[config.mk]
export PLATFORM = ihp-sg13g2
export DESIGN_NAME = sync_fifo
export DESIGN_NICKNAME = d
export VERILOG_FILES = /design/src/rtl/sync_fifo_pkg.sv /design/src/rtl/sync_fifo_mem.sv /design/src/rtl/sync_fifo.sv
export SDC_FILE = /design/constraint.sdc
export NUM_CORES = 1
export LEC_CHECK = 0
export ABC_AREA = 0
export BUFFER_PORTS_ARGS = -buffer_cell sg13g2_buf_1
export CORE_MARGIN = 30
export CORE_UTILIZATION = 54
export DETAILED_ROUTE_END_ITERATION = 12
export PLACE_DENSITY = 0.83
export SLEW_MARGIN = 30
export SYNTH_ARGS = -nofsm -noshare
export SYNTH_HDL_FRONTEND = slang
export SYNTH_SLANG_ARGS = --single-unit
[constraint.sdc]
create_clock -name clk -period 1 [get_ports clk]
set_input_delay 0.05 -clock clk [delete_from_list [all_inputs] [get_ports clk]]
set_output_delay 0.05 -clock clk [all_outputs]
set_load 0.03 [all_outputs]
[src/rtl/sync_fifo_pkg.sv]
// Shared defaults and derived widths for the synchronous FIFO.
// Optional error flags are enabled by defining SYNC_FIFO_ERR_EN.
package sync_fifo_pkg;

  localparam int FIFO_WIDTH = 8;
  localparam int FIFO_DEPTH = 8;
  localparam int FIFO_PTR_W = $clog2(FIFO_DEPTH);
  localparam int FIFO_CNT_W = FIFO_PTR_W + 1;

endpackage : sync_fifo_pkg

[src/rtl/sync_fifo_mem.sv]
// DEPTH x WIDTH storage for sync_fifo: synchronous write, addressed read, no reset.
module sync_fifo_mem
  import sync_fifo_pkg::*;
#(
  parameter int WIDTH = FIFO_WIDTH,
  parameter int DEPTH = FIFO_DEPTH,
  parameter int AW    = $clog2(DEPTH)
) (
  input  logic             clk,
  input  logic             we,
  input  logic [AW-1:0]    waddr,
  input  logic [WIDTH-1:0] wdata,
  input  logic [AW-1:0]    raddr,
  output logic [WIDTH-1:0] rdata
);

  logic [WIDTH-1:0] mem_q [DEPTH];

  always_ff @(posedge clk) begin
    if (we) begin
      mem_q[waddr] <= wdata;
    end
  end

  // The owner registers this value into dout, so a same-edge write never leaks through.
  assign rdata = mem_q[raddr];

endmodule : sync_fifo_mem

[src/rtl/sync_fifo.sv]
// Synchronous FIFO with registered read data and full/empty flags from the count.
// Define SYNC_FIFO_ERR_EN to add sticky overflow/underflow outputs d_ovf/d_udf.
module sync_fifo
  import sync_fifo_pkg::*;
#(
  parameter int WIDTH = FIFO_WIDTH,
  parameter int DEPTH = FIFO_DEPTH
) (
  input  logic             clk,
  input  logic             nrst,
  input  logic             we,
  input  logic             re,
  input  logic [WIDTH-1:0] din,
  output logic             d_full,
  output logic             d_empty,
  output logic [WIDTH-1:0] dout
`ifdef SYNC_FIFO_ERR_EN
  ,
  output logic             d_ovf,
  output logic             d_udf
`endif
);

  localparam int PTR_W = $clog2(DEPTH);
  localparam int CNT_W = PTR_W + 1;

  logic [PTR_W-1:0] wr_ptr_q, wr_ptr_d;
  logic [PTR_W-1:0] rd_ptr_q, rd_ptr_d;
  logic [CNT_W-1:0] cnt_q, cnt_d;
  logic [WIDTH-1:0] dout_q, dout_d;
  logic [WIDTH-1:0] mem_rdata;
  logic             rd_acc;
  logic             wr_acc;

  sync_fifo_mem #(
    .WIDTH (WIDTH),
    .DEPTH (DEPTH),
    .AW    (PTR_W)
  ) u_mem (
    .clk   (clk),
    .we    (wr_acc),
    .waddr (wr_ptr_q),
    .wdata (din),
    .raddr (rd_ptr_q),
    .rdata (mem_rdata)
  );

  // A read frees a slot this cycle, so a write into a full FIFO is still taken.
  always_comb begin
    rd_acc   = re && (cnt_q != '0);
    wr_acc   = we && ((cnt_q != CNT_W'(DEPTH)) || rd_acc);
    wr_ptr_d = wr_acc ? wr_ptr_q + PTR_W'(1) : wr_ptr_q;
    rd_ptr_d = rd_acc ? rd_ptr_q + PTR_W'(1) : rd_ptr_q;
    cnt_d    = cnt_q + CNT_W'(wr_acc) - CNT_W'(rd_acc);
    dout_d   = rd_acc ? mem_rdata : dout_q;
  end

  always_ff @(posedge clk or negedge nrst) begin
    if (!nrst) begin
      wr_ptr_q <= '0;
      rd_ptr_q <= '0;
      cnt_q    <= '0;
      dout_q   <= '0;
    end else begin
      wr_ptr_q <= wr_ptr_d;
      rd_ptr_q <= rd_ptr_d;
      cnt_q    <= cnt_d;
      dout_q   <= dout_d;
    end
  end

  assign d_full  = (cnt_q == CNT_W'(DEPTH));
  assign d_empty = (cnt_q == '0);
  assign dout    = dout_q;

`ifdef SYNC_FIFO_ERR_EN
  logic ovf_q, ovf_d;
  logic udf_q, udf_d;

  always_comb begin
    ovf_d = ovf_q || (we && !wr_acc);
    udf_d = udf_q || (re && !rd_acc);
  end

  always_ff @(posedge clk or negedge nrst) begin
    if (!nrst) begin
      ovf_q <= 1'b0;
      udf_q <= 1'b0;
    end else begin
      ovf_q <= ovf_d;
      udf_q <= udf_d;
    end
  end

  assign d_ovf = ovf_q;
  assign d_udf = udf_q;
`endif

endmodule : sync_fifo

== Word level (Yosys, flattened, before mapping) ==
Memory sizes are Yosys's and may differ from the RTL's. A register that Yosys moved wholly into a read port is not among the register bits.
Index checks and enable logic that the tools add are counted.
Operators by class
  equality and inequality tests: 2
  reductions and logical operators: 6
  mux-type cells: 2
  add/sub/neg operators: 4
Operator list (number)
  $add 3x1->3 const B: 2
  $add 4x1->4: 1
  $eq 4x4->1 const B: 1
  $logic_not 4->1: 1
  $ne 4x4->1 const B: 1
  $reduce_bool 4->1: 1
  $sub 4x1->4: 1
  $logic_and 1x1->1: 2
  $mux 1: 2
  $logic_not 1->1: 1
  $logic_or 1x1->1: 1
Word-level totals
  input bits: 12
  register bits after elaboration: 10
  logic and storage cells: 18
  RAM bits: 64
  memories: 1
Memories
  u_mem.mem_q: depth 8, width 8, rd ports 1, clocked after Yosys merged registers in 1, write ports 1, RTL line sync_fifo_mem.sv:17  | logic [WIDTH-1:0] mem_q [DEPTH];

== Depth between registers and ports, before layout ==
  depth in word-level cells: 6
  depth in mapped cells: 6
  gate-level depth less buffers: 5

== Cells and area by module ==
Synthesis repeated with hierarchy kept, for this count alone.
Second synthesis, totals
  cell total of the unflattened synthesis: 242
  area total of the unflattened synthesis: 6874.7 um^2
By module, submodules not included
  sync_fifo_mem: seq. area each 3135.3 um^2, cells an instance 175, area an instance 5370.6 um^2, times used 1
  sync_fifo: seq. area each 881.8 um^2, cells an instance 67, area an instance 1504.1 um^2, times used 1

== Worst setup path before layout ==
Ideal clock, no wire load.
  kind: register to register
  start point: register rd_ptr_q[0]
  end point: register dout_q[0], in the netlist dout[0] (read register of u_mem.mem_q)
  arrival: 848 ps
  cell stages (with the launch flop): 6
  setup slack: 29 ps
  setup time: 122 ps
  cell sequence: dfrbpq_1 > buf_4 > buf_4 > mux2_1 > mux4_1 > mux2_1
RTL lines
  from (decl): RTL line sync_fifo.sv:28  | logic [PTR_W-1:0] rd_ptr_q, rd_ptr_d;
  from (signal assigned): RTL line sync_fifo.sv:66  | rd_ptr_q <= rd_ptr_d;
  to (decl): RTL line sync_fifo.sv:30  | logic [WIDTH-1:0] dout_q, dout_d;

== Worst setup path in the final report ==
  start point: register cnt_q[3]
  end point: memory u_mem.mem_q[4][1] (netlist name)
On the way
  longest elaborated chain between the ends: 6
Ends and longest elaborated chain
  from (decl): RTL line sync_fifo.sv:29  | logic [CNT_W-1:0] cnt_q, cnt_d;
  from (signal assigned): RTL line sync_fifo.sv:67  | cnt_q <= cnt_d;
  $reduce_bool 4->1: RTL line sync_fifo.sv:50  | rd_acc = re && (cnt_q != '0);
  $logic_and 1x1->1: RTL line sync_fifo.sv:50
  $logic_or 1x1->1 *: RTL line sync_fifo.sv:51  | wr_acc = we && ((cnt_q != CNT_W'(DEPTH)) || rd_acc);
  $logic_and 1x1->1 *: RTL line sync_fifo.sv:51
  $mux 1 *: RTL line sync_fifo_mem.sv:20  | if (we) begin
  $mux 1 (not written as such) *: RTL line sync_fifo_mem.sv:21  | mem_q[waddr] <= wdata;
  to (decl): RTL line sync_fifo_mem.sv:17
Mark *: on every way between the ends. The rest lies on a longest branch, timed or not.

==> impl_results.md <==
- Sequential cell area: 4019 um^2
- Psw: 3.009 mW
- RSZ-0062 raised after global routing: yes
- Clk pwr share: 15.3%
- Skew-Pair Late Insertion Delay: 340 ps
- Yosys warns: 1
- Critical Path RT: 1220 ps
- Hold crit path type: in2reg
- Clock slew at reported path FFs: 40 ps
- Synthesized flop and latch total: 82
- Placed cell count: 373
- Status: complete, but fails checks
- Area delta synth->final: 24.42%
- Slew headroom: 92.23%
- Register area share after synthesis: 57.40%
- TAP cells: 0
- Ys flop type: dfrbpq_1
- Combinational power share: 31.8%
- Final Max Tran Viols: 0
- Chip height: 173.8 um
- Number of CTS-inserted buffers: 17
- DR WL/cell: 25.86 um
- First-pass GRT wire length: 17300 um
- Final Cycle Share: 112.1%
- ANT cells: 0
- Type of the worst setup path: reg2reg
- Int Pwr: 10.83 mW
- Reg power frac: 52.9%
- Via Count: 2362
- Die area: 30220 um^2
- Tot Pwr: 13.84 mW
- Endpoints failing hold: 0
- Placed inst area: 7953 um^2
- Share of cells above drive strength 1: 15.31%
- Pwr Density: 1589 nW/um^2
- Antenna violations before repair: 0
- Max-cap viol count: 0
- Area of the multi-input gates: 2707 um^2
- Arrival time at the worst endpoint: 1340 ps
- Initial DRT Pass Iterations: 4
- Unique masters post-synth: 28
- Leading area contributor after synthesis: dfrbpq_1
- Final Cell Area: 8707 um^2
- Slew @ Worst Pin: 194.7 ps
- PortBufs: 21
- CTS tree: done
- Largest net degree at the start of global routing: 17
- Setup slack after layout: -120.6 ps
- Vias in the first global route: 2613
- Critical path launch point type: register
- DR vias/cell: 5.651
- Switch share: 21.75%
- Netlist Area Pre-Place: 6998 um^2
- Number of remaining DRC errors: 0
- Starting density of the core: 54.48%
- Max-fanout violation count: 1
- Die X: 173.8 um
- Setup violators final: 72
- Clk sink count: 82
- Grt total ovfl: 0
- Routed WL: 10810 um
- Initial DRC count: 102
- Final Core Density: 67.78%
- Total GRT Usage: 5.087%
- Fmax: 892.3 MHz
- DP Worst Slack: -118.2 ps
- Fillers: 539
- Worst hold slack: 11.41 ps
- Syn Inst Count: 264
- Hpwl dp: 7816 um
- Top cells by area, synth: dfrbpq_1 57%, mux2_1 27%, mux4_1 4.4%
- Post-layout nets: 418
- Longest Clk Path Bufs: 2
- Worst-path fanout max: 7
- Number of placed I/O pins: 22
- Worst setup EP type: register
- Core area: 12850 um^2
- Syn avg cell area: 26.51 um^2
- Failing checks: fanout limit, setup timing
- Final Non-Filler Cells: 418
- Clock root cell: buf_4
- Final ANT Viol Nets: 0
- Share of the synthesized area in the top cell type: 57.40%
- Tmin final: 1121 ps
- Leakage power: 333.2 nW
- Setup TNS: -4713 ps
- Num rows: 30
- Max VDD drop: 34.57 mV
- GPL Wtd Cong: 0.4875
- H-tree Lvls: 4
- Clock skew: 4.899 ps
repair_timing:
action,4_1_cts,5_1_grt
gates resized for setup,19,10
hold buffers,2,3
pin swaps,7,4
setup buffers,7,6
endpoints found under the setup margin,69,78
endpoints found under the hold margin,12,8
area by class of cell:
class | count | area share [%]
Clock buffer | 17 | 4.501
Clock inverter | 14 | 0.8752
Inverter | 5 | 0.3959
Multi-Input combinational cell | 159 | 31.09
Sequential cell | 82 | 46.16
Tie cell | 64 | 5.334
Timing Repair Buffer | 77 | 11.65
state kept, by name (all words and copies together) (netlist names):
signal	count
cnt_q	4
u_mem.mem_q	64
dout	8
rd_ptr_q	3
wr_ptr_q	3
Yosys cell counts, types with 2 or more instances:
master    number
nand2_1        3
dfrbpq_1      82
nor2b_1        3
nor2_1         5
xnor2_1        6
nand4_1        4
buf_4         13
o21ai_1        2
nor3_1         2
nand2b_1       2
nand3_1        4
and3_1         4
buf_8          2
mux2_1       104
inv_1          5
a22oi_1        3
a21oi_1        2
mux4_1         8
critical path, stage by stage (launching register included):
cell,delay (ps)
dfrbpq_1,170
nor2b_2,90
a21oi_2,150
buf_2,140
nand3_1,110
buf_2,110
buf_8,90
mux2_1,140
final timing paths:
path,to,depth (start not counted),start,slack [ps]
setup / recovery,u_mem.mem_q[4][1]$_DFFE_PP_,7,cnt_q[3]$_DFF_PN0_,-120
hold / removal,u_mem.mem_q[6][1]$_DFFE_PP_,2,din[1],10
setup reg to reg,u_mem.mem_q[4][1]$_DFFE_PP_,7,cnt_q[3]$_DFF_PN0_,-120
hold reg to reg,dout[2]$_DFFE_PN0P_,1,dout[2]$_DFFE_PN0P_,310
max in group asynchronous,dout[1]$_DFFE_PN0P_,2,nrst,790
min in group asynchronous,dout[0]$_DFFE_PN0P_,1,nrst,30
cell families (layout without fill, tap and decap cells):
kind of cell	Yosys count	in the layout	share of synthesized area, %
AOI/OAI and AO/OA	8	8	1.191
xor gates and xnor gates	7	7	1.452
buffers and inverters	22	113	3.993
DFF	82	82	57.40
muxes	112	112	31.32
other	1	64	0.1037
and+or+nand+nor	32	32	4.537
power groups by stage:
| stage | sequential [mW] | combinational, mW | clock, mW |
|---|---|---|---|
| 2_1_floorplan | 7.28 | 3.04 | 0 |
| 3_3_place_gp | 7.31 | 4.11 | 0 |
| 3_5_place_dp | 7.37 | 4.18 | 0 |
| 4_1_cts | 7.33 | 4.35 | 2.14 |
| 5_1_grt | 7.44 | 4.73 | 2.26 |
| 6_report | 7.32 | 4.40 | 2.11 |
layer usage:
layer   vias to the layer above  wire, um  global-route usage, %  part of all wire (%)
Metal5                        -         0                      0                     0
Metal4                        0       113                0.08740                   1.0
Metal3                       21      4647                  7.966                    43
Metal2                     1078      6048                  12.85                    56
Metal1                     1263         -                      -                     -
cells in the final DEF, fill, tap and decap left out, drive strengths merged, types with 4 or more instances in the layout:
cell,instances
and3,4
nor2,5
dfrbpq,82
xnor2,6
mux2,104
dlygate4sd3,5
nand3,4
nand4,4
mux4,8
buf,89
inv,19
tiehi,64
(Power assumes the default switching activity.)
